This design was run with a modified .lib file in place of the original IHP SG13G2 PDK's. Gate delays, capacitances and power were changed (see the excerpt below), so these are not the results of the original IHP SG13G2. The PDK's .lef, .gds and wire RC files are unchanged.

**config.mk**
```make
export PLATFORM = ihp-sg13g2
export DESIGN_NAME = hazard_ctrl
export DESIGN_NICKNAME = d
export VERILOG_FILES = /design/src/rtl/hazard_pkg.sv /design/src/rtl/hazard_ctrl_fwd_unit.sv /design/src/rtl/hazard_ctrl.sv
export SDC_FILE = /design/constraint.sdc
export NUM_CORES = 1
export LEC_CHECK = 0
export ABC_AREA = 0
export BUFFER_PORTS_ARGS = -buffer_cell sg13g2_buf_2
export CELL_PAD_IN_SITES_DETAIL_PLACEMENT = 0
export CELL_PAD_IN_SITES_GLOBAL_PLACEMENT = 2
export CORE_MARGIN = 20
export CORE_UTILIZATION = 33
export DETAILED_ROUTE_END_ITERATION = 7
export LIB_FILES = /design/modified/sg13g2_stdcell_typ_1p20V_25C.lib
export PLACE_DENSITY = 0.83
export SETUP_SLACK_MARGIN = 0.05
export SYNTH_ARGS = -nofsm -noshare
export SYNTH_HDL_FRONTEND = slang
export SYNTH_SLANG_ARGS = --single-unit
```
**constraint.sdc**
```tcl
create_clock -name clk -period 2 [get_ports clk]
set_input_delay 0.2 -clock clk [delete_from_list [all_inputs] [get_ports clk]]
set_output_delay 0.2 -clock clk [all_outputs]
set_load 0.005 [all_outputs]
```
**src/rtl/hazard_pkg.sv**
```systemverilog
// hazard_pkg: shared definitions for the pipeline hazard controller.
//   REG_AW   - default register address width
//   state_e  - controller state encoding
//   FWD_*    - ALU forwarding mux select values
package hazard_pkg;

    localparam int unsigned REG_AW = 5;

    typedef enum logic [1:0] {
        RUN      = 2'd0,
        LU_STALL = 2'd1,
        MEM_WAIT = 2'd2
    } state_e;

    localparam logic [1:0] FWD_RF  = 2'b00;
    localparam logic [1:0] FWD_MEM = 2'b01;
    localparam logic [1:0] FWD_WB  = 2'b10;

endpackage

```
**src/rtl/hazard_ctrl_fwd_unit.sv**
```systemverilog
// fwd_unit: combinational ALU-result forwarding select for one EX operand.
//   rs_i                         source register of the EX operand
//   rd_mem_i / regwrite_mem_i    MEM-stage writer
//   memread_mem_i                MEM-stage instruction is a load (no ALU result yet)
//   rd_wb_i / regwrite_wb_i      WB-stage writer
//   fwd_sel_o                    FWD_RF / FWD_MEM / FWD_WB
module fwd_unit
    import hazard_pkg::*;
#(
    parameter int unsigned AW = REG_AW
) (
    input  logic [AW-1:0] rs_i,
    input  logic [AW-1:0] rd_mem_i,
    input  logic          regwrite_mem_i,
    input  logic          memread_mem_i,
    input  logic [AW-1:0] rd_wb_i,
    input  logic          regwrite_wb_i,
    output logic [1:0]    fwd_sel_o
);

    logic mem_hit;
    logic wb_hit;

    // x0 is hardwired zero, so a write to it is never a forwarding source.
    assign mem_hit = regwrite_mem_i && !memread_mem_i && (rd_mem_i != '0) && (rd_mem_i == rs_i);
    assign wb_hit  = regwrite_wb_i && (rd_wb_i != '0) && (rd_wb_i == rs_i);

    always_comb begin
        fwd_sel_o = FWD_RF;
        if (mem_hit) begin
            fwd_sel_o = FWD_MEM;   // youngest result wins
        end else if (wb_hit) begin
            fwd_sel_o = FWD_WB;
        end
    end

endmodule

```
**src/rtl/hazard_ctrl.sv**
```systemverilog
// hazard_ctrl: hazard controller for the 5-stage RV32I pipeline.
//   Inputs : ID/EX/MEM/WB register addresses and control bits, taken-branch
//            flag from EX, data-memory busy.
//   Outputs: pc_hold / ifid_hold / idex_bubble / ifid_flush / pipe_freeze
//            pipeline controls, stall_EN1_EX / stall_EN2_EX load-data operand
//            selects, fwd1_sel / fwd2_sel ALU forwarding selects, stall_cnt
//            saturating count of cycles with pc_hold asserted.
module hazard_ctrl #(
    parameter int unsigned REG_AW = 5,
    parameter int unsigned CNT_W  = 32
) (
    input  logic              clk,
    input  logic              rst,
    input  logic [REG_AW-1:0] rs1_ID,
    input  logic [REG_AW-1:0] rs2_ID,
    input  logic              rs1_used_ID,
    input  logic              rs2_used_ID,
    input  logic [REG_AW-1:0] rd_EX,
    input  logic              memread_EX,
    input  logic              regwrite_EX,
    input  logic [REG_AW-1:0] rs1_EX,
    input  logic [REG_AW-1:0] rs2_EX,
    input  logic [REG_AW-1:0] rd_MEM,
    input  logic              regwrite_MEM,
    input  logic              memread_MEM,
    input  logic [REG_AW-1:0] rd_WB,
    input  logic              regwrite_WB,
    input  logic              branch_taken_EX,
    input  logic              mem_busy,
    output logic              pc_hold,
    output logic              ifid_hold,
    output logic              idex_bubble,
    output logic              ifid_flush,
    output logic              pipe_freeze,
    output logic              stall_EN1_EX,
    output logic              stall_EN2_EX,
    output logic [1:0]        fwd1_sel,
    output logic [1:0]        fwd2_sel,
    output logic [CNT_W-1:0]  stall_cnt
);

    import hazard_pkg::*;

    state_e             state_q, state_d;
    state_e             saved_q, saved_d;
    state_e             eff_state;
    logic               en1_q, en1_d;
    logic               en2_q, en2_d;
    logic [CNT_W-1:0]   cnt_q, cnt_d;
    logic               m1, m2, lu;
    logic [1:0]         fwd1_raw, fwd2_raw;

    assign m1 = rs1_used_ID && (rs1_ID == rd_EX);
    assign m2 = rs2_used_ID && (rs2_ID == rd_EX);
    assign lu = memread_EX && regwrite_EX && (rd_EX != '0) && (m1 || m2);

    // Once memory is ready again, MEM_WAIT behaves as the saved state in the
    // same cycle, so a frozen LU_STALL still gets exactly one flag cycle.
    assign eff_state = (state_q == MEM_WAIT) ? saved_q : state_q;

    // State register
    always_ff @(posedge clk) begin
        if (rst) begin
            state_q <= RUN;
            saved_q <= RUN;
            en1_q   <= 1'b0;
            en2_q   <= 1'b0;
            cnt_q   <= '0;
        end else begin
            state_q <= state_d;
            saved_q <= saved_d;
            en1_q   <= en1_d;
            en2_q   <= en2_d;
            cnt_q   <= cnt_d;
        end
    end

    // Next-state logic
    always_comb begin
        state_d = state_q;
        saved_d = saved_q;
        en1_d   = en1_q;
        en2_d   = en2_q;
        if (mem_busy) begin
            state_d = MEM_WAIT;
            saved_d = eff_state;
        end else begin
            state_d = RUN;
            en1_d   = 1'b0;
            en2_d   = 1'b0;
            if (eff_state == RUN && !branch_taken_EX && lu) begin
                state_d = LU_STALL;
                en1_d   = m1;
                en2_d   = m2;
            end
        end
        cnt_d = cnt_q;
        if (pc_hold && (cnt_q != '1)) begin
            cnt_d = cnt_q + 1'b1;
        end
    end

    // Output logic
    always_comb begin
        pc_hold     = 1'b0;
        ifid_hold   = 1'b0;
        idex_bubble = 1'b0;
        ifid_flush  = 1'b0;
        pipe_freeze = 1'b0;
        if (mem_busy) begin
            pipe_freeze = 1'b1;
            pc_hold     = 1'b1;
            ifid_hold   = 1'b1;
        end else if (branch_taken_EX) begin
            ifid_flush  = 1'b1;
            idex_bubble = 1'b1;
        end else if (eff_state == RUN && lu) begin
            pc_hold     = 1'b1;
            ifid_hold   = 1'b1;
            idex_bubble = 1'b1;
        end
    end

    fwd_unit #(.AW(REG_AW)) u_fwd1 (
        .rs_i           (rs1_EX),
        .rd_mem_i       (rd_MEM),
        .regwrite_mem_i (regwrite_MEM),
        .memread_mem_i  (memread_MEM),
        .rd_wb_i        (rd_WB),
        .regwrite_wb_i  (regwrite_WB),
        .fwd_sel_o      (fwd1_raw)
    );

    fwd_unit #(.AW(REG_AW)) u_fwd2 (
        .rs_i           (rs2_EX),
        .rd_mem_i       (rd_MEM),
        .regwrite_mem_i (regwrite_MEM),
        .memread_mem_i  (memread_MEM),
        .rd_wb_i        (rd_WB),
        .regwrite_wb_i  (regwrite_WB),
        .fwd_sel_o      (fwd2_raw)
    );

    // Load data from MEM overrides any ALU forward for the same operand.
    assign fwd1_sel     = en1_q ? FWD_RF : fwd1_raw;
    assign fwd2_sel     = en2_q ? FWD_RF : fwd2_raw;
    assign stall_EN1_EX = en1_q;
    assign stall_EN2_EX = en2_q;
    assign stall_cnt    = cnt_q;

endmodule

```
**ihp-sg13g2_excerpts/config.mk**
```make
# From ihp-sg13g2/config.mk (excerpt)
# A value set with ?= is a default, which the design's own settings replace.
export DONT_USE_CELLS += \
sg13g2_lgcp_1 \
sg13g2_sighold \
sg13g2_slgcp_1 \
sg13g2_dfrbp_2
export CORE_MARGIN ?= 17.5
export PLACE_DENSITY ?= 0.65
export MIN_ROUTING_LAYER    ?= Metal2
export MAX_ROUTING_LAYER    ?= Metal5
```
**ihp-sg13g2_excerpts/tech.lef**
```lef
# From ihp-sg13g2/lef/sg13g2_tech.lef (excerpt)
LAYER Metal1
  TYPE ROUTING ;
  DIRECTION HORIZONTAL ;
  PITCH 0.42 ;
  WIDTH 0.16 ;
END Metal1
LAYER Metal2
  TYPE ROUTING ;
  DIRECTION VERTICAL ;
  PITCH 0.48 ;
  WIDTH 0.20 ;
END Metal2
LAYER Metal3
  TYPE ROUTING ;
  DIRECTION HORIZONTAL ;
  PITCH 0.42 ;
  WIDTH 0.20 ;
END Metal3
LAYER Metal4
  TYPE ROUTING ;
  DIRECTION VERTICAL ;
  PITCH 0.48 ;
  WIDTH 0.20 ;
END Metal4
LAYER Metal5
  TYPE ROUTING ;
  DIRECTION HORIZONTAL ;
  PITCH 0.42 ;
  WIDTH 0.20 ;
END Metal5
# From ihp-sg13g2/lef/sg13g2_stdcell.lef (excerpt)
SITE CoreSite
  CLASS CORE ;
  SIZE 0.48 BY 3.78 ;
END CoreSite
```
**ihp-sg13g2_excerpts/setRC.tcl**
```tcl
# From ihp-sg13g2/setRC.tcl (excerpt)
# Resistance in kohm and capacitance in pF, per um of wire. Final timing uses extracted values instead.
set_layer_rc -layer Metal2 -resistance 2.53519E-03 -capacitance 1.69121E-04
set_layer_rc -layer Metal3 -resistance 1.54329E-03 -capacitance 1.82832E-04
set_layer_rc -layer Metal4 -resistance 6.31424E-04 -capacitance 1.66454E-04
set_layer_rc -layer Metal5 -resistance 6.84051E-04 -capacitance 8.57431E-05
set_wire_rc -signal -resistance 2.07259E-03 -capacitance 1.73072E-04
set_wire_rc -clock -resistance 2.48603E-03 -capacitance 1.44812E-04
```
**ihp-sg13g2_excerpts/modified/cells.lib**
```liberty
/* Modified .lib (not the original IHP SG13G2 values) */
/* Excerpt of the modified library that the flow read. Cells: for some kinds of gate, the type with
   the most total area after synthesis (run 1). Some cells of the worst setup path after layout (run
   1) are included. Some of that path's arcs have their delay table, with only the index points near
   the path's slews and loads. Where several tables fit an arc's edges, the slowest sets its delay;
   tables that set no delay on this path are left out. Further tables are examples, with their first
   few index points only. Other cells, attributes and tables are omitted. */
/* /design/modified/sg13g2_stdcell_typ_1p20V_25C.lib (modified) */
library (sg13g2_stdcell_typ_1p20V_25C) {
  delay_model : table_lookup;
  capacitive_load_unit (1,pf);
  leakage_power_unit : "1pW";
  time_unit : "1ns";
  voltage_unit : "1V";
  nom_voltage : 1.2;
  power_lut_template (POWER_7x7ds1) {
    variable_1 : input_transition_time;
    variable_2 : total_output_net_capacitance;
  }
  lu_table_template (TIMING_DELAY_7x7ds1) {
    variable_1 : input_net_transition;
    variable_2 : total_output_net_capacitance;
  }
  power_lut_template (passive_POWER_7x1ds1) {
    variable_1 : input_transition_time;
  }
  cell (sg13g2_a21oi_1) {
    area : 9.072;
    cell_leakage_power : 109.898;
    pin (Y) {
      direction : "output";
      function : "!((A1*A2)+B1)";
      timing () {
        related_pin : "A1";
        timing_sense : negative_unate;
        timing_type : combinational;
        cell_rise (TIMING_DELAY_7x7ds1) {
          index_1 ("0.0186, 0.0966, 0.174");
          index_2 ("0.001, 0.0234, 0.039");
          values ( \
            "0.03659, 0.139388, 0.209614", \
            "0.0566653, 0.164706, 0.235263", \
            "0.0676545, 0.185993, 0.257447" \
          );
        }
      }
      internal_power () {
        related_pin : "B1";
        rise_power (POWER_7x7ds1) {
          index_1 ("0.0186, 0.0966");
          index_2 ("0.001, 0.0234, 0.039");
          values ( \
            "0.00132287, 0.00158681, 0.00156246", \
            "0.0012878, 0.00144001, 0.00146834" \
          );
        }
      }
    }
    pin (A1) {
      direction : "input";
      capacitance : 0.00370712;
    }
    pin (A2) {
      direction : "input";
      capacitance : 0.00375087;
    }
    pin (B1) {
      direction : "input";
      capacitance : 0.0035403;
    }
  }
  cell (sg13g2_and2_1) {
    area : 9.072;
    cell_leakage_power : 145.867;
    pin (X) {
      direction : "output";
      function : "(A*B)";
      timing () {
        related_pin : "A";
        timing_sense : positive_unate;
        timing_type : combinational;
        cell_rise (TIMING_DELAY_7x7ds1) {
          index_1 ("0.0186, 0.0966");
          index_2 ("0.001, 0.0234, 0.039");
          values ( \
            "0.0596677, 0.121574, 0.160907", \
            "0.0886385, 0.151421, 0.190685" \
          );
        }
      }
    }
    pin (A) {
      direction : "input";
      capacitance : 0.00333075;
    }
    pin (B) {
      direction : "input";
      capacitance : 0.00332232;
    }
  }
  cell (sg13g2_buf_1) {
    area : 7.2576;
    cell_leakage_power : 73.9124;
    pin (X) {
      direction : "output";
      function : "A";
      timing () {
        related_pin : "A";
        timing_sense : positive_unate;
        timing_type : combinational;
        cell_rise (TIMING_DELAY_7x7ds1) {
          index_1 ("0.0966, 0.174, 0.3294, 0.6408");
          index_2 ("0.001, 0.0234, 0.039");
          values ( \
            "0.093761, 0.168628, 0.217949", \
            "0.11728, 0.19298, 0.242208", \
            "0.150186, 0.229056, 0.27819", \
            "0.194423, 0.281379, 0.330092" \
          );
        }
      }
    }
    pin (A) {
      direction : "input";
      capacitance : 0.00226339;
    }
  }
  cell (sg13g2_dfrbpq_1) {
    area : 48.9888;
    cell_leakage_power : 653.46;
    pin (Q) {
      direction : "output";
      function : "IQ";
      timing () {
        related_pin : "CLK";
        timing_sense : non_unate;
        timing_type : rising_edge;
        cell_rise (TIMING_DELAY_7x7ds1) {
          index_1 ("0.0186, 0.0966");
          index_2 ("0.001, 0.0234, 0.039");
          values ( \
            "0.186011, 0.263652, 0.315198", \
            "0.230721, 0.309045, 0.360729" \
          );
        }
      }
    }
    pin (CLK) {
      direction : "input";
      capacitance : 0.00326822;
      internal_power () {
        rise_power (passive_POWER_7x1ds1) {
          index_1 ("0.0186, 0.0966");
          values ( \
            "0.00784323, 0.00756895" \
          );
        }
      }
    }
    pin (D) {
      direction : "input";
      capacitance : 0.00167515;
    }
    pin (RESET_B) {
      direction : "input";
      capacitance : 0.00600226;
    }
    ff (IQ,IQN) {
      clear : "RESET_B'";
      clocked_on : "CLK";
      next_state : "D";
    }
  }
  cell (sg13g2_inv_1) {
    area : 5.4432;
    cell_leakage_power : 69.9336;
    pin (Y) {
      direction : "output";
      function : "!(A)";
      timing () {
        related_pin : "A";
        timing_sense : negative_unate;
        timing_type : combinational;
        cell_rise (TIMING_DELAY_7x7ds1) {
          index_1 ("0.0186, 0.0966");
          index_2 ("0.001, 0.0234, 0.039");
          values ( \
            "0.0178913, 0.0738603, 0.111479", \
            "0.0346551, 0.11082, 0.149938" \
          );
        }
      }
    }
    pin (A) {
      direction : "input";
      capacitance : 0.00367034;
    }
  }
  cell (sg13g2_mux2_1) {
    area : 18.144;
    cell_leakage_power : 197.071;
    pin (X) {
      direction : "output";
      function : "(!S*A0)+(S*A1)";
      timing () {
        related_pin : "A0";
        timing_sense : positive_unate;
        timing_type : combinational;
        cell_rise (TIMING_DELAY_7x7ds1) {
          index_1 ("0.0186, 0.0966, 0.174");
          index_2 ("0.001, 0.0234");
          values ( \
            "0.104202, 0.197346", \
            "0.151042, 0.244625", \
            "0.182917, 0.277677" \
          );
        }
      }
    }
    pin (A0) {
      direction : "input";
      capacitance : 0.00319763;
    }
    pin (A1) {
      direction : "input";
      capacitance : 0.0033173;
    }
    pin (S) {
      direction : "input";
      capacitance : 0.00580786;
    }
  }
  cell (sg13g2_nand4_1) {
    area : 10.8864;
    cell_leakage_power : 98.8975;
    pin (Y) {
      direction : "output";
      function : "!(A*B*C*D)";
      timing () {
        related_pin : "B";
        timing_sense : negative_unate;
        timing_type : combinational;
        cell_fall (TIMING_DELAY_7x7ds1) {
          index_1 ("0.0186, 0.0966, 0.174, 0.3294");
          index_2 ("0.001, 0.0234");
          values ( \
            "0.0569786, 0.199358", \
            "0.0776836, 0.22498", \
            "0.0924288, 0.249276", \
            "0.113734, 0.293462" \
          );
        }
      }
    }
    pin (A) {
      direction : "input";
      capacitance : 0.00367492;
    }
    pin (B) {
      direction : "input";
      capacitance : 0.00385324;
    }
    pin (C) {
      direction : "input";
      capacitance : 0.00387721;
    }
    pin (D) {
      direction : "input";
      capacitance : 0.00383916;
    }
  }
  cell (sg13g2_nor2_1) {
    area : 7.2576;
    pin (Y) {
      direction : "output";
      function : "!(A+B)";
      timing () {
        related_pin : "B";
        timing_sense : negative_unate;
        timing_type : combinational;
        cell_rise (TIMING_DELAY_7x7ds1) {
          index_1 ("0.0186, 0.0966");
          index_2 ("0.001, 0.0234");
          values ( \
            "0.042178, 0.199782", \
            "0.0693988, 0.241794" \
          );
        }
      }
    }
    pin (A) {
      direction : "input";
      capacitance : 0.00288865;
    }
    pin (B) {
      direction : "input";
      capacitance : 0.00277311;
    }
  }
  cell (sg13g2_nor4_1) {
    area : 10.8864;
    cell_leakage_power : 96.7689;
    pin (Y) {
      direction : "output";
      function : "!(A+B+C+D)";
      timing () {
        related_pin : "C";
        timing_sense : negative_unate;
        timing_type : combinational;
        cell_rise (TIMING_DELAY_7x7ds1) {
          index_1 ("0.0186, 0.0966, 0.174");
          index_2 ("0.001, 0.0234, 0.039");
          values ( \
            "0.116181, 0.433812, 0.651953", \
            "0.144664, 0.464561, 0.683457", \
            "0.164871, 0.493693, 0.71276" \
          );
        }
      }
    }
    pin (A) {
      direction : "input";
      capacitance : 0.00283741;
    }
    pin (B) {
      direction : "input";
      capacitance : 0.00285285;
    }
    pin (C) {
      direction : "input";
      capacitance : 0.00282371;
    }
    pin (D) {
      direction : "input";
      capacitance : 0.00269096;
    }
  }
  cell (sg13g2_o21ai_1) {
    area : 9.072;
    cell_leakage_power : 84.8488;
    pin (Y) {
      direction : "output";
      function : "!((A1+A2)*B1)";
      timing () {
        related_pin : "A1";
        timing_sense : negative_unate;
        timing_type : combinational;
        cell_rise (TIMING_DELAY_7x7ds1) {
          index_1 ("0.0186, 0.0966");
          index_2 ("0.001, 0.0234");
          values ( \
            "0.0581521, 0.194555", \
            "0.082953, 0.222748" \
          );
        }
      }
    }
    pin (A1) {
      direction : "input";
      capacitance : 0.0034727;
    }
    pin (A2) {
      direction : "input";
      capacitance : 0.00344082;
    }
    pin (B1) {
      direction : "input";
      capacitance : 0.00330592;
    }
  }
  cell (sg13g2_or3_1) {
    area : 12.7008;
    cell_leakage_power : 180.446;
    pin (X) {
      direction : "output";
      function : "(A+B+C)";
    }
    pin (A) {
      direction : "input";
      capacitance : 0.00277583;
    }
    pin (B) {
      direction : "input";
      capacitance : 0.00270456;
    }
    pin (C) {
      direction : "input";
      capacitance : 0.0025713;
    }
  }
  cell (sg13g2_or4_1) {
    area : 14.5152;
    pin (X) {
      direction : "output";
      function : "(A+B+C+D)";
      timing () {
        related_pin : "A";
        timing_sense : positive_unate;
        timing_type : combinational;
        cell_fall (TIMING_DELAY_7x7ds1) {
          index_1 ("0.0186, 0.0966, 0.174, 0.3294");
          index_2 ("0.001, 0.0234");
          values ( \
            "0.150923, 0.221367", \
            "0.172133, 0.242559", \
            "0.187433, 0.258367", \
            "0.210257, 0.282934" \
          );
        }
      }
    }
    pin (A) {
      direction : "input";
      capacitance : 0.002769;
    }
    pin (B) {
      direction : "input";
      capacitance : 0.00267195;
    }
    pin (C) {
      direction : "input";
      capacitance : 0.0026369;
    }
    pin (D) {
      direction : "input";
      capacitance : 0.00254905;
    }
  }
  cell (sg13g2_tiehi) {
    area : 7.2576;
    cell_leakage_power : 42.3883;
    pin (L_HI) {
      direction : "output";
      function : "1";
    }
  }
  cell (sg13g2_xnor2_1) {
    area : 14.5152;
    cell_leakage_power : 163.604;
    pin (Y) {
      direction : "output";
      function : "!(A^B)";
      timing () {
        related_pin : "B";
        timing_sense : positive_unate;
        timing_type : combinational;
        when : "A";
        cell_fall (TIMING_DELAY_7x7ds1) {
          index_1 ("0.0186, 0.0966");
          index_2 ("0.001, 0.0234, 0.039");
          values ( \
            "0.0705011, 0.159926, 0.222276", \
            "0.101879, 0.193669, 0.256234" \
          );
        }
      }
      internal_power () {
        related_pin : "B";
        rise_power (POWER_7x7ds1) {
          index_1 ("0.0186, 0.0966, 0.174");
          index_2 ("0.001, 0.0234");
          values ( \
            "0.00413642, 0.00411923", \
            "0.00396108, 0.00404306", \
            "0.00396399, 0.00405031" \
          );
        }
      }
    }
    pin (A) {
      direction : "input";
      capacitance : 0.00556557;
    }
    pin (B) {
      direction : "input";
      capacitance : 0.00503743;
    }
  }
}
```
The following results are with the modified .lib, not the original.
-- Word level (Yosys, flattened, before mapping)
Cells that the tools add are included.
- add/sub/neg operators: 1
- equality and inequality tests: 8
- multiplexer cells: 19
- reduce and logical (&&, ||, !) cells: 24
- operators with widths (cell ; count):
    adder 32 x 1 -> 32 bit (second input constant) ; 1
    != test 32 bit (second input constant) ; 1
    == test 5 bit ; 6
    logical AND 1 bit ; 16
    two-way mux 2 bit ; 8
    nonzero test 5 bit ; 3
    two-way mux 1 bit ; 11
    == test 2 bit (second input constant) ; 1
    logical NOT 1 bit ; 2
    logical NOT 2 bit ; 1
    OR reduction 2 bit ; 1
    logical OR 1 bit ; 1
- bits in registers: 38
- input bits: 46
- output and inout bits: 43
- word-level logic and storage cells: 58

-- Depth between registers and ports, before layout
Gate-level depths: netlist (run 1).
- word-level depth: 9
- depth in mapped cells: 8
- depth with buffers taken out: 6

-- Hierarchy
Synthesis (run 1) repeated with hierarchy kept, for this count alone.
- cell total of the unflattened synthesis: 314
- area, all modules: 4817.1 um^2
- modules (own cells, without submodules) (module ; instances ; cells each ; area an instance (um^2) ; seq. area each (um^2)):
    hazard_ctrl ; 1 ; 270 ; 4280.1 ; 1861.6
    fwd_unit ; 2 ; 22 ; 268.5 ; 0.0

-- Worst setup path before layout (run 1)
OpenSTA, ideal clock, no wires.
- path kind: register to register
- from: register cnt_q[18] (netlist: stall_cnt[18])
- to: register cnt_q[7] (netlist: stall_cnt[7])
- setup time: 0.150 ns
- data arrival time: 1.277 ns
- required time: 1.850 ns
- path slack: 0.573 ns
- cell stages (with the launch flop): 9
- buffers on the path: 2
- period minus slack after synthesis: 1.427 ns
- cells stage by stage: dfrbpq_1 and4_1 buf_4 nand4_1 nor4_1 buf_8 nor4_2 xnor2_1 nor2_1
- word-level cells in the longest chain between the ends: 2
- ends and longest elaborated chain (what ; RTL line ; source):
    start: declaration ; hazard_ctrl.sv:49 ; logic [CNT_W-1:0] cnt_q, cnt_d;
    start signal: assignment ; hazard_ctrl.sv:74 ; cnt_q <= cnt_d;
    != test 32 bit ; hazard_ctrl.sv:98 ; if (pc_hold && (cnt_q != '1)) begin
    logical AND 1 bit ; hazard_ctrl.sv:98 ;
No other way between the ends.
A chain may end at the register's enable or synchronous reset.

-- Worst setup path after layout (run 1)
- from: register cnt_q[1] (netlist: stall_cnt[1])
- to: register cnt_q[2] (netlist: stall_cnt[2])
- word-level cells in the longest chain between the ends: 2
- elaborated cells between the ends (all ways): 3
- classes of those cells: add/sub (1); eq/ne (1); reduce/logical (1)
- ends and longest elaborated chain (what):
    branches (longest 2 deep; another with adder 32 x 1 -> 32 bit)
Parallel ways; which one is timed is not known.

-- Cells and area after synthesis (run 1), for the excerpt's cell types
- cells by type (cell type ; count ; total area (um^2)):
    dfrbpq_1 ; 38 ; 1861.6
    xnor2_1 ; 24 ; 348.4
    a21oi_1 ; 27 ; 244.9
    o21ai_1 ; 19 ; 172.4
    nand4_1 ; 15 ; 163.3
    nor4_1 ; 14 ; 152.4
    nor2_1 ; 20 ; 145.2
    or3_1 ; 10 ; 127.0
    inv_1 ; 19 ; 103.4
    or4_1 ; 5 ; 72.6
    buf_1 ; 9 ; 65.3
    and2_1 ; 7 ; 63.5
    mux2_1 ; 2 ; 36.3
    tiehi ; 1 ; 7.3
    other types (18) ; 84 ; 979.7
    all cells ; 294 ; 4543.2

-- Cell delays on the worst setup path of the routed design (run 1)
Loads are pin plus wire capacitance. Wire resistance can move a delay away from a plain table lookup.
- path kind: register to register
- clock arrival at the launching flip-flop: 0.2607 ns
- arc by arc (cell type ; timing arc ; edge in and out ; input wire delay (ns) ; input slew (ns) ; fanout ; load capacitance (pF) ; cell delay (ns)):
    dfrbpq_1 ; CLK->Q ; rise->rise ; 0.0000 ; 0.0499 ; 5 ; 0.0327 ; 0.3123
    nand4_1 ; B->Y ; rise->fall ; 0.0005 ; 0.1644 ; 3 ; 0.0134 ; 0.1768
    or4_1 ; A->X ; fall->fall ; 0.0002 ; 0.1523 ; 2 ; 0.0115 ; 0.2163
    nor4_1 ; C->Y ; fall->rise ; 0.0002 ; 0.0557 ; 1 ; 0.0027 ; 0.1536
    buf_1 ; A->X ; rise->rise ; 0.0000 ; 0.1348 ; 8 ; 0.0380 ; 0.2264
    buf_1 ; A->X ; rise->rise ; 0.0006 ; 0.1815 ; 4 ; 0.0157 ; 0.1687
    nor4_1 ; C->Y ; rise->fall ; 0.0001 ; 0.0843 ; 1 ; 0.0059 ; 0.0818
    xnor2_1 ; B->Y ; fall->fall ; 0.0000 ; 0.0722 ; 1 ; 0.0036 ; 0.1027
    nor2_1 ; B->Y ; fall->rise ; 0.0000 ; 0.0498 ; 1 ; 0.0023 ; 0.0626
- data arrival time: 1.7637 ns
- required time: 2.1122 ns
- path slack: 0.3485 ns

The following results are with the modified .lib, not the original.
==> Flow_metrics.wiki, run 1 <==
{| class="wikitable"
! Metric !! Value
|-
| Main combinational cell family by area after synthesis || simple AND/OR/NAND/NOR gates
|-
| Final Util || 0.429
|-
| Count of state elements after synthesis || 38
|-
| Initial antenna violation count || 0
|-
| Routability-driven placement congestion ratio || 0.504
|-
| Vias per Instance || 5.51
|-
| Worst reg2reg setup slack || 0.35 ns
|-
| Boundary pin count || 89
|-
| Number of routed nets with antenna violations || 0
|-
| Reg2Reg Capture Point || stall_cnt[2]
|-
| RSZ-0062 raised after global routing || false
|-
| Number of sinks on the clock net || 38
|-
| Startpoint of the worst setup timing path || stall_cnt[1]
|-
| Starting Density || 0.342
|-
| Count of input and output buffers || 88
|-
| Xor and xnor fraction of the mapped netlist area || 0.128
|-
| Number of buffers inserted during clock tree synthesis || 9
|-
| Ordered list of cells on the worst path || nand4_1, or4_1, nor4_1, buf_1, buf_1, nor4_1, xnor2_1, nor2_1
|-
| Area growth from synthesis to layout || 25.5%
|-
| Post-synth top area cell || sg13g2_dfrbpq_1
|-
| Setup Viol. Count Final || 0
|-
| Setup CP Type || flop to flop
|-
| Max-cap check violation count || 0
|-
| Critical Path RT || 2.11 ns
|-
| Crit share post-route || 0.826
|-
| Share of cell area taken by muxes after synthesis || 0.00799
|-
| Highest ir drop seen on vdd || 0.00376 V
|-
| Final Slew Violations || 0
|-
| Buffers from clock root to sink, at most || 2
|-
| Detailed Route WL || 9.99 mm
|-
| Cell with the largest stage delay on the worst path || sg13g2_dfrbpq_1
|-
| Die Height || 157 µm
|-
| Netlist area before placement || 4540 µm²
|-
| Core footprint || 13300 µm²
|-
| Total congestion overflow after global routing || 0
|-
| Sequential cell area fraction in the yosys report || 0.410
|-
| Total number of placement rows || 30
|-
| DR pass1 iterations || 4
|-
| Critical-path maximum fanout || 8
|-
| Type of element capturing the critical path || flop
|-
| Worst max-slew margin expressed relative to the limit || 0.871
|-
| Share of layout cells above drive strength 1 || 0.240
|-
| Min-Delay Path Class || input port to flop
|-
| TritonCTS clock tree || done
|-
| Number of max-fanout violations in the final report || 0
|-
| Flip-flop cell with the highest count after synthesis || sg13g2_dfrbpq_1
|-
| Clock Tree Root || sg13g2_buf_4
|-
| HP Start || branch_taken_EX
|-
| Leak pwr || 373 nW
|-
| Clock-pin slew of the registers on the worst-case setup and hold paths || 0.05 ns
|-
| Sort of element at the start of the critical path || flop
|-
| # hold bufs at CTS || 0
|-
| Tightest Pin Transition || 0.323 ns
|-
| Total Neg Setup Slack || 0 ns
|-
| Origin of the critical flop-to-flop path || stall_cnt[1]
|-
| PostCTS Resize Cnt || 0
|-
| Setup Fix Bufs, Post-CTS || 0
|-
| Drt first-iter violations || 97
|-
| Capture point of the critical path || stall_cnt[2]
|-
| Proportion of netlist area held by the largest area contributor || 0.410
|-
| Post-synthesis compound-gate area fraction || 0.107
|-
| Max Clock Freq || 606 MHz
|-
| Number of global-route vias before repair || 2573
|-
| Result of the run || completed
|-
| Average wire per cell in the routed design || 23.2 µm
|-
| Period minus WS final || 1.65 ns
|-
| Register-to-Register Path Depth || 8
|-
| Tap cell instance count || 0
|-
| Floorplan die width || 157 µm
|-
| WP depth || 8
|-
| Power per cell area || 198 nW/µm²
|-
| Average footprint of a synthesized cell || 15.5 µm²
|-
| Number of levels the H-tree was split into || 3
|-
| Count of different cell masters after synthesis || 32
|-
| Combined global-route utilization of all metal layers || 0.0551
|-
| DRC || 0
|-
| Area enclosed by the die boundary || 24800 µm²
|-
| Diode insertion count for antenna repair || 0
|-
| DR vias || 2369
|-
| Commonest cells post-synth || 38 x sg13g2_dfrbpq_1, 27 x sg13g2_a21oi_1, 24 x sg13g2_xnor2_1, 20 x sg13g2_nor2_1
|-
| Clk_skew || 0.00338 ns
|-
| Number of instances in the synthesized netlist || 294
|-
| Final net count || 476
|-
| Maximum number of pins on one net before global-route repair || 9
|-
| Simple-gate share of the synthesized area || 0.288
|-
| Family of cells with the greatest summed delay on the critical path || simple AND/OR/NAND/NOR gates
|-
| Most frequent cell after synthesis || sg13g2_dfrbpq_1
|-
| Buffering stage count on the worst path with inverters included || 2
|-
| Wire length of the first global-routing pass || 15.5 mm
|-
| Syn. warnings || 1
|-
| Detail Placement HPWL || 8.16 mm
|-
| Clock network latency to the later pin of the worst-skew pair || 0.26 ns
|-
| Most area-consuming cells after synthesis || sg13g2_dfrbpq_1 41%, sg13g2_xnor2_1 7.7%, sg13g2_a21oi_1 5.4%
|-
| Number of endpoints with negative hold slack in the final report || 0
|-
| Worst path max stage delay || 0.31 ns
|-
| Crit path DAT || 1.76 ns
|}
sequential cells by signal (all words and copies together), names as in the netlist:
register and cells:
stall_EN2_EX 1, stall_cnt 32, stall_EN1_EX 1, saved_q 2, state_q 2
layout by cell type, fill, tap and decap left out, drive strengths merged, types with 6 or more instances in the layout:
master and instances:
a21oi 27, and2 7, buf 112, dfrbpq 38, inv 21, nand2 17
nand3 10, nand4 15, nor2 20, nor4 18, o21ai 19, or3 10
or4 6, tiehi 38, xnor2 24, xor2 16
logic make-up after synthesis:
group,count (synthesis)
AOI/OAI and AO/OA,51
xor gates and xnor gates,40
buffers and inverters,34
DFF,38
muxes,2
other,1
and+or+nand+nor,128
metal layers:
layer | track usage | wire length [µm] | vias up
Metal4 | 0 | 66 | 0
Metal3 | 0.0976 | 5030 | 12
Metal5 | 0 | 0 | -
Metal1 | - | - | 1299
Metal2 | 0.125 | 4900 | 1058
metrics by stage:
| step | power, mW | setup WS (ns) | hold slack (ns) | instance area, µm² | std cells |
|---|---|---|---|---|---|
| 3_3_place_gp | 0.851 | 0.341 | 0.324 | 5560 | 419 |
| 3_5_place_dp | 0.852 | 0.290 | 0.330 | 5560 | 419 |
| 4_1_cts | 1.15 | 0.329 | 0.0709 | 5700 | 430 |
| 5_1_grt | 1.19 | 0.172 | 0.0568 | 5700 | 430 |
| 2_1_floorplan | 0.803 | 0.573 | 0.275 | 4810 | 331 |
| 6_report | 1.13 | 0.349 | 0.0907 | 5700 | 430 |
worst min-delay path by stage:
stage	to	depth (start not counted)
floorplan	state_q[0]	1
global placement	saved_q[1]	2
detailed placement	saved_q[0]	2
CTS	state_q[0]	2
global route	state_q[0]	2
finish	state_q[0]	2
area by class of cell:
cell class | count | area (µm²)
clock buffers | 9 | 131
clock inverters | 2 | 10.9
fillers | 850 | 7580
inverters | 19 | 103
multi-input cells | 221 | 2410
flip-flops and latches | 38 | 1860
tie cells | 38 | 276
repair buffers | 103 | 907
worst reg2reg max path: stages, from the launching register on:
cell	delay (ns)
sg13g2_dfrbpq_1	0.31
sg13g2_nand4_1	0.18
sg13g2_or4_1	0.22
sg13g2_nor4_1	0.15
sg13g2_buf_1	0.23
sg13g2_buf_1	0.17
sg13g2_nor4_1	0.08
sg13g2_xnor2_1	0.10
sg13g2_nor2_1	0.06
report_power, final:
part           internal [mW]  switching [mW]  total [mW]
Combinational         0.0347          0.0722       0.107
Sequential             0.730         0.00430       0.734
Clock                 0.0997           0.188       0.288
No activity file was read; power rests on OpenSTA's default activity.
==> inputs of run 2 (changes only) <==
Clock period 2 ns to 1.6 ns, I/O delays scaled along.
The following results are with the modified .lib, not the original.
==> run 2 against run 1 <==
First-iteration DRC count rose by 2.1%. Register-to-register slack got worse by 0.21 ns. Sequential share of layout area fell by 1.4 points. Cell count rose by 7.4%. Critical path type unchanged. Largest power group unchanged.
==> Flow_metrics.wiki, run 2 (same netlist as run 1, synthesis figures left out) <==
{| class="wikitable"
! Metric !! Value
|-
| Number of max-fanout violations in the final report || 0 (unchanged)
|-
| Diode insertion count for antenna repair || 0 (unchanged)
|-
| Clock-pin slew of the registers on the worst-case setup and hold paths || 0.05 ns (about the same)
|-
| HP Start || branch_taken_EX
|-
| Routability-driven placement congestion ratio || 0.501 (-0.58%)
|-
| Post-route Metal2 wirelength || 5.23 mm (+6.8%)
|-
| Proportion of total power due to net switching || 0.239 (+0.00512)
|-
| TritonCTS clock tree || done
|-
| Tightest Pin Transition || 0.353 ns (+0.0299 ns)
|-
| Sw power || 341 µW (+29%)
|-
| Total Power || 1.43 mW (+26%)
|-
| Hold_ws || 0.0433 ns (-0.0475 ns)
|-
| Setup CP Type || flop to flop
|-
| Power per cell area || 238 nW/µm² (+20%)
|-
| Floorplan die width || 157 µm (unchanged)
|-
| Detail Placement HPWL || 8.69 mm (+6.5%)
|-
| Tap cell instance count || 0 (unchanged)
|-
| Core footprint || 13300 µm² (unchanged)
|-
| Critical-path maximum fanout || 7 (-1)
|-
| Number of flip-flops in the largest register || 32 (unchanged)
|-
| Final net count || 508 (+6.7%)
|-
| Die Height || 157 µm (unchanged)
|-
| Starting Density || 0.342 (unchanged)
|-
| Number of global-route vias before repair || 2636 (+2.4%)
|-
| Area growth from synthesis to layout || 31.6%
|-
| Sequential Power Share || 0.642 (-0.008)
|-
| Max-cap check violation count || 0 (unchanged)
|-
| WL Metal4 || 37 µm (-44%)
|-
| Maximum number of pins on one net before global-route repair || 9 (unchanged)
|-
| Count of input and output buffers || 88 (unchanged)
|-
| Number of buffers inserted during clock tree synthesis || 9 (unchanged)
|-
| Combinational power share || 0.100 (+0.005)
|-
| Detailed Route WL || 10.5 mm (+5.1%)
|-
| Buffers from clock root to sink, at most || 2 (unchanged)
|-
| Sort of element at the start of the critical path || flop
|-
| DRC || 0 (unchanged)
|-
| Layout fillers || 844 (-0.71%)
|-
| Final Slew Violations || 0 (unchanged)
|-
| Drt first-iter violations || 99 (+2.1%)
|-
| Type of element capturing the critical path || flop
|-
| Average wire per cell in the routed design || 22.7 µm (-2.2%)
|-
| Period minus WS final || 1.46 ns (-0.195 ns)
|-
| Setup Viol. Count Final || 0 (unchanged)
|-
| Worst reg2reg setup slack || 0.14 ns (-0.21 ns)
|-
| Share of layout cells above drive strength 1 || 0.245 (+0.00505)
|-
| Total number of placement rows || 30 (unchanged)
|-
| Critical Path RT || 1.72 ns (-0.39 ns)
|-
| Number of levels the H-tree was split into || 3 (unchanged)
|-
| Area enclosed by the die boundary || 24800 µm² (unchanged)
|-
| Max Clock Freq || 686 MHz (+13%)
|-
| Wire length of the first global-routing pass || 16.0 mm (+3.7%)
|-
| Register-to-Register Path Depth || 8 (unchanged)
|-
| Result of the run || completed
|-
| Boundary pin count || 89 (unchanged)
|-
| Part of the power in the clock network || 0.257 (+0.002)
|-
| Combined global-route utilization of all metal layers || 0.0580 (+0.00298)
|-
| Crit path DAT || 1.57 ns (-0.19 ns)
|-
| Min-Delay Path Class || input port to flop
|-
| Reg2Reg Capture Point || stall_cnt[4]
|-
| Total Neg Setup Slack || 0 ns (unchanged)
|-
| Cells on Worst Hold Path || 2 (unchanged)
|-
| Clock network latency to the later pin of the worst-skew pair || 0.27 ns (about the same)
|-
| DR pass1 iterations || 4 (unchanged)
|-
| DR vias || 2455 (+3.6%)
|-
| Clk_skew || 0.00460 ns (+0.00121 ns)
|-
| Detailed-routed wire length on Metal3 || 5.22 mm (+4.0%)
|-
| Endpoint with the worst hold slack || state_q[0]
|-
| Number of routed nets with antenna violations || 0 (unchanged)
|-
| Vias per Instance || 5.31 (-3.5%)
|-
| Worst max-slew margin expressed relative to the limit || 0.859 (-0.0119)
|-
| Crit share post-route || 0.910 (+0.0847)
|-
| Clock Tree Root || sg13g2_buf_4
|-
| # hold bufs at CTS || 0 (unchanged)
|-
| Number of sinks on the clock net || 38 (unchanged)
|-
| Pint || 1.08 mW (+25%)
|-
| Commonest cells after routing, fill and taps aside || 91 x sg13g2_buf_2, 42 x sg13g2_buf_1, 38 x sg13g2_tiehi
|-
| Number of endpoints with negative hold slack in the final report || 0 (unchanged)
|-
| RSZ-0062 raised after global routing || true
|-
| Total congestion overflow after global routing || 0 (unchanged)
|-
| Most common cell after layout, fill and taps aside || sg13g2_buf_2
|-
| Highest ir drop seen on vdd || 0.00915 V (+140%)
|-
| Initial antenna violation count || 0 (unchanged)
|-
| Leak pwr || 361 nW (-3.0%)
|-
| Origin of the critical flop-to-flop path || stall_cnt[3]
|}
-- run 2: changes by cell type in the layout (fill, tap and decap cells not counted), sizes merged --
cell,previous run,this run
buf,112,144
-- run 2: timing repair --
| item | 4_1_cts | 5_1_grt |
|---|---|---|
| gates resized for setup | 0 | 6 |
| setup buffers | 0 | 8 |
| setup endpoints to repair | 0 | 12 |
| hold endpoints to repair | 0 | 0 |
-- run 2: power groups by stage --
stage	Combinational (mW)	Sequential (mW)	Clock, mW
after CTS	0.141	0.914	0.384
final	0.143	0.915	0.367
after global placement	0.139	0.928	0
after floorplan	0.0737	0.930	0
after global routing	0.161	0.914	0.431
after detailed placement	0.140	0.928	0
-- run 2: per-layer routing --
| metal | vias to the layer above | part of all wire | track usage |
|---|---|---|---|
| Metal5 | - | 0 | 0 |
| Metal4 | 0 | 0.0035 | 0 |
| Metal3 | 12 | 0.50 | 0.0989 |
| Metal2 | 1072 | 0.50 | 0.137 |
| Metal1 | 1371 | - | - |
-- run 2: how the worst max path moves through the flow --
stage,slack (ns),start,to
6_report,0.14,stall_cnt[3],stall_cnt[4]
3_5_place_dp,0.04,rd_EX[3],stall_cnt[2]
2_1_floorplan,0.17,stall_cnt[18],stall_cnt[7]
5_1_grt,0.02,saved_q[0],ifid_hold
4_1_cts,0.06,stall_cnt[2],stall_cnt[4]
3_3_place_gp,0.07,rd_EX[3],stall_cnt[2]
-- run 2: critical path, cell delays in order, from the launching register on --
cell	delay (ns)
sg13g2_dfrbpq_1	0.23
sg13g2_nand4_1	0.16
sg13g2_or4_1	0.20
sg13g2_nor4_1	0.16
sg13g2_buf_2	0.16
sg13g2_buf_2	0.13
sg13g2_nor4_1	0.08
sg13g2_xnor2_1	0.10
sg13g2_nor2_1	0.08
-- run 2: layout make-up --
cell class	instances	area (µm²)	share of cell area
clock buffer	9	131	0.0218
clock inverter	2	10.9	0.00182
inverter	19	103	0.0173
multi-input combinational	221	2410	0.403
sequential	38	1870	0.313
tie	38	276	0.0461
timing repair buffer	135	1180	0.197
-- run 2: stage by stage --
step	worst slack, ns	instance area, µm²	util	std cells
after floorplan	0.173	4810	-	331
after global placement	0.0657	5780	0.435	444
after detailed placement	0.0432	5780	0.435	444
after CTS	0.0597	5920	0.446	455
after global routing	0.0213	5980	0.450	462
final	0.143	5980	0.450	462
==> inputs of run 3 (changes only) <==
Settings changed: CELL_PAD_IN_SITES_DETAIL_PLACEMENT 0 to 1, CELL_PAD_IN_SITES_GLOBAL_PLACEMENT 2 to 1, CORE_UTILIZATION 33 to 40, GPL_TIMING_DRIVEN set to 0, PLACE_DENSITY 0.83 to 0.82.
The following results are with the modified .lib, not the original.
==> run 3 against run 2 <==
The run now ends with negative setup slack unresolved. Critical path depth is 3 higher. Non-clock buffer count is 12 higher. Die area is 13% lower. Core utilization is 13 points higher. Routed wire length is 20% higher. Clock power hardly changed. Cell count is 2.6% higher. Register-to-register slack worse by 0.20 ns. Combinational power is 9% higher. Worst hold slack better by 0.012 ns. Global-route usage is 1.8 points higher. Largest cell class unchanged. Largest power group unchanged.
==> Flow_metrics.wiki, run 3 (same netlist as run 1, synthesis figures left out) <==
{| class="wikitable"
! Metric !! Value
|-
| Result of the run || finished, violations left
|-
| Violated checks || negative setup slack
|-
| Average wire per cell in the routed design || 26.6 µm (+17%)
|-
| Buffers from clock root to sink, at most || 2 (unchanged)
|-
| Area growth from synthesis to layout || 39.0%
|-
| Max Clock Freq || 604 MHz (-12%)
|-
| Boundary pin count || 89 (unchanged)
|-
| Multi-input logic area || 2450 µm² (+1.4%)
|-
| Layout fillers || 796 (-5.7%)
|-
| Pint || 1.09 mW (+0.61%)
|-
| Final Slew Violations || 0 (unchanged)
|-
| Origin of the critical flop-to-flop path || stall_cnt[20]
|-
| Summed area of non-filler cells in the final layout || 6310 µm² (+5.6%)
|-
| RSZ-0062 raised after global routing || true
|-
| Number of routed nets with antenna violations || 0 (unchanged)
|-
| HP Start || branch_taken_EX
|-
| Routability-driven placement congestion ratio || 0.578 (+15%)
|-
| Type of element capturing the critical path || flop
|-
| Number of buffers inserted during clock tree synthesis || 9 (unchanged)
|-
| Diode insertion count for antenna repair || 0 (unchanged)
|-
| Reg2Reg Capture Point || stall_cnt[13]
|-
| Worst path setup slack after routing || -0.0563 ns (-0.200 ns)
|-
| Part of the power in the clock network || 0.253 (-0.004)
|-
| DRC || 0 (unchanged)
|-
| Top routing layer in use || Metal4
|-
| Number of levels the H-tree was split into || 3 (unchanged)
|-
| Sort of element at the start of the critical path || flop
|-
| Total congestion overflow after global routing || 0 (unchanged)
|-
| Highest ir drop seen on vdd || 0.00258 V (-72%)
|-
| Number of flip-flops in the largest register || 32 (unchanged)
|-
| Detailed Route WL || 12.6 mm (+20%)
|-
| Proportion of total power due to net switching || 0.242 (+0.00323)
|-
| Count of input and output buffers || 87 (-1.1%)
|-
| Clock network latency to the later pin of the worst-skew pair || 0.26 ns (about the same)
|-
| Detailed-routed wire length on Metal3 || 5.31 mm (+1.7%)
|-
| Register area || 1890 µm² (+1.3%)
|-
| Combinational power share || 0.108 (+0.008)
|-
| Worst reg2reg setup slack || -0.06 ns (-0.20 ns)
|-
| Number of sinks on the clock net || 38 (unchanged)
|-
| Critical Path RT || 1.71 ns (about the same)
|-
| Drt first-iter violations || 127 (+28%)
|-
| Clk_skew || 0.00595 ns (+0.00135 ns)
|-
| Maximum number of pins on one net before global-route repair || 9 (unchanged)
|-
| Tightest Pin Transition || 0.273 ns (-0.0801 ns)
|-
| Cells on Worst Hold Path || 2 (unchanged)
|-
| Max-cap check violation count || 0 (unchanged)
|-
| Total number of placement rows || 27 (-10%)
|-
| Die Height || 147 µm (-6.8%)
|-
| Post-route Metal2 wirelength || 6.83 mm (+31%)
|-
| WL Metal4 || 445 µm (+1100%)
|-
| Area enclosed by the die boundary || 21500 µm² (-13%)
|-
| Final Util || 0.583 (+0.133)
|-
| Most common cell after layout, fill and taps aside || sg13g2_buf_2
|-
| Leak pwr || 205 nW (-43%)
|-
| Clock Tree Root || sg13g2_buf_4
|-
| Wire length of the first global-routing pass || 18.5 mm (+15%)
|-
| Period minus WS final || 1.66 ns (+0.200 ns)
|-
| Initial antenna violation count || 0 (unchanged)
|-
| TritonCTS clock tree || done
|-
| Detail Placement HPWL || 9.73 mm (+12%)
|-
| Register-to-Register Path Depth || 11 (+3)
|-
| Hold_ws || 0.0549 ns (+0.0116 ns)
|-
| Clock-pin slew of the registers on the worst-case setup and hold paths || 0.05 ns (about the same)
|-
| Post-Place Cell Area || 5690 µm² (-1.5%)
|-
| Share of layout cells above drive strength 1 || 0.302 (+0.0571)
|-
| Number of max-fanout violations in the final report || 0 (unchanged)
|-
| Floorplan die width || 147 µm (-6.8%)
|-
| Endpoint with the worst hold slack || state_q[0]
|-
| Crit share post-route || 1.04 (+0.125)
|-
| Sequential Power Share || 0.639 (-0.003)
|-
| Crit path DAT || 1.76 ns (+0.19 ns)
|-
| Number of global-route vias before repair || 2705 (+2.6%)
|-
| Final net count || 520 (+2.4%)
|-
| Setup CP Type || flop to flop
|-
| Starting Density || 0.420 (+0.0776)
|-
| Combined global-route utilization of all metal layers || 0.0761 (+0.0181)
|-
| Tap cell instance count || 0 (unchanged)
|-
| Vias per Instance || 5.49 (+3.3%)
|-
| DR pass1 iterations || 4 (unchanged)
|-
| Setup Viol. Count Final || 6 (+6)
|-
| Worst max-slew margin expressed relative to the limit || 0.891 (+0.0320)
|-
| Commonest cells after routing, fill and taps aside || 95 x sg13g2_buf_2, 41 x sg13g2_buf_1, 38 x sg13g2_tiehi
|-
| Core footprint || 10800 µm² (-18%)
|-
| Min-Delay Path Class || input port to flop
|-
| Critical-path maximum fanout || 3 (-4)
|-
| DR vias || 2603 (+6.0%)
|-
| Number of endpoints with negative hold slack in the final report || 0 (unchanged)
|-
| Power per cell area || 228 nW/µm² (-4.3%)
|-
| Sw power || 349 µW (+2.4%)
|}
run 3: power groups by stage:
| stage | Clock [mW] | Sequential [mW] | Combinational [mW] |
|---|---|---|---|
| floorplan | 0 | 0.930 | 0.0737 |
| global placement | 0 | 0.931 | 0.134 |
| detailed placement | 0 | 0.931 | 0.145 |
| CTS | 0.379 | 0.918 | 0.147 |
| global route | 0.410 | 0.919 | 0.173 |
| finish | 0.364 | 0.920 | 0.156 |
run 3: layout make-up:
cell class | count | share of cell area
inverters | 19 | 0.0164
tie cells | 38 | 0.0437
multi-input cells | 221 | 0.387
repair buffers | 133 | 0.202
plain buffers | 14 | 0.0282
clock inverters | 2 | 0.00172
clock buffers | 9 | 0.0207
flip-flops and latches | 38 | 0.300
run 3: routing by layer:
metal	track usage	vias to the layer above
Metal4	0.00322	0
Metal1	-	1386
Metal5	0	-
Metal3	0.118	69
Metal2	0.193	1148
run 3: timing repair:
action                                  CTS  global route
pin swaps                                17            17
resized for setup                        27            22
hold buffers                              0             0
endpoints found under the setup margin   28            30
setup buffers                            16            20
run 3: stage by stage:
| stage | instances | worst slack, ns | power (mW) | TNS (ns) |
|---|---|---|---|---|
| after floorplan | 331 | 0.173 | 1.00 | 0 |
| after global placement | 418 | -0.0380 | 1.06 | -0.0709 |
| after detailed placement | 430 | -0.581 | 1.08 | -7.98 |
| after CTS | 456 | -0.0227 | 1.44 | -0.0554 |
| after global routing | 474 | -0.152 | 1.50 | -1.34 |
| final | 474 | -0.0563 | 1.44 | -0.234 |
run 3: worst max path at each step:
stage / start / to / slack, ns / cells past startpoint
2_1_floorplan: stall_cnt[18] / stall_cnt[7] / 0.17 / 8
3_3_place_gp: rd_EX[1] / stall_cnt[7] / -0.04 / 8
3_5_place_dp: stall_cnt[18] / stall_cnt[7] / -0.58 / 10
4_1_cts: stall_cnt[19] / stall_cnt[7] / -0.02 / 10
5_1_grt: stall_cnt[27] / stall_cnt[7] / -0.15 / 9
6_report: stall_cnt[20] / stall_cnt[13] / -0.06 / 11
run 3: worst max-delay path, cell delays in order, from the launching register on:
cell and delay (ns):
sg13g2_dfrbpq_2 0.24, sg13g2_and4_1 0.16, sg13g2_buf_8 0.09, sg13g2_buf_16 0.07, sg13g2_nand4_1 0.11, sg13g2_nor4_2 0.25
sg13g2_buf_8 0.17, sg13g2_buf_1 0.10, sg13g2_buf_8 0.09, sg13g2_nor4_2 0.06, sg13g2_xnor2_1 0.10, sg13g2_nor2_1 0.08
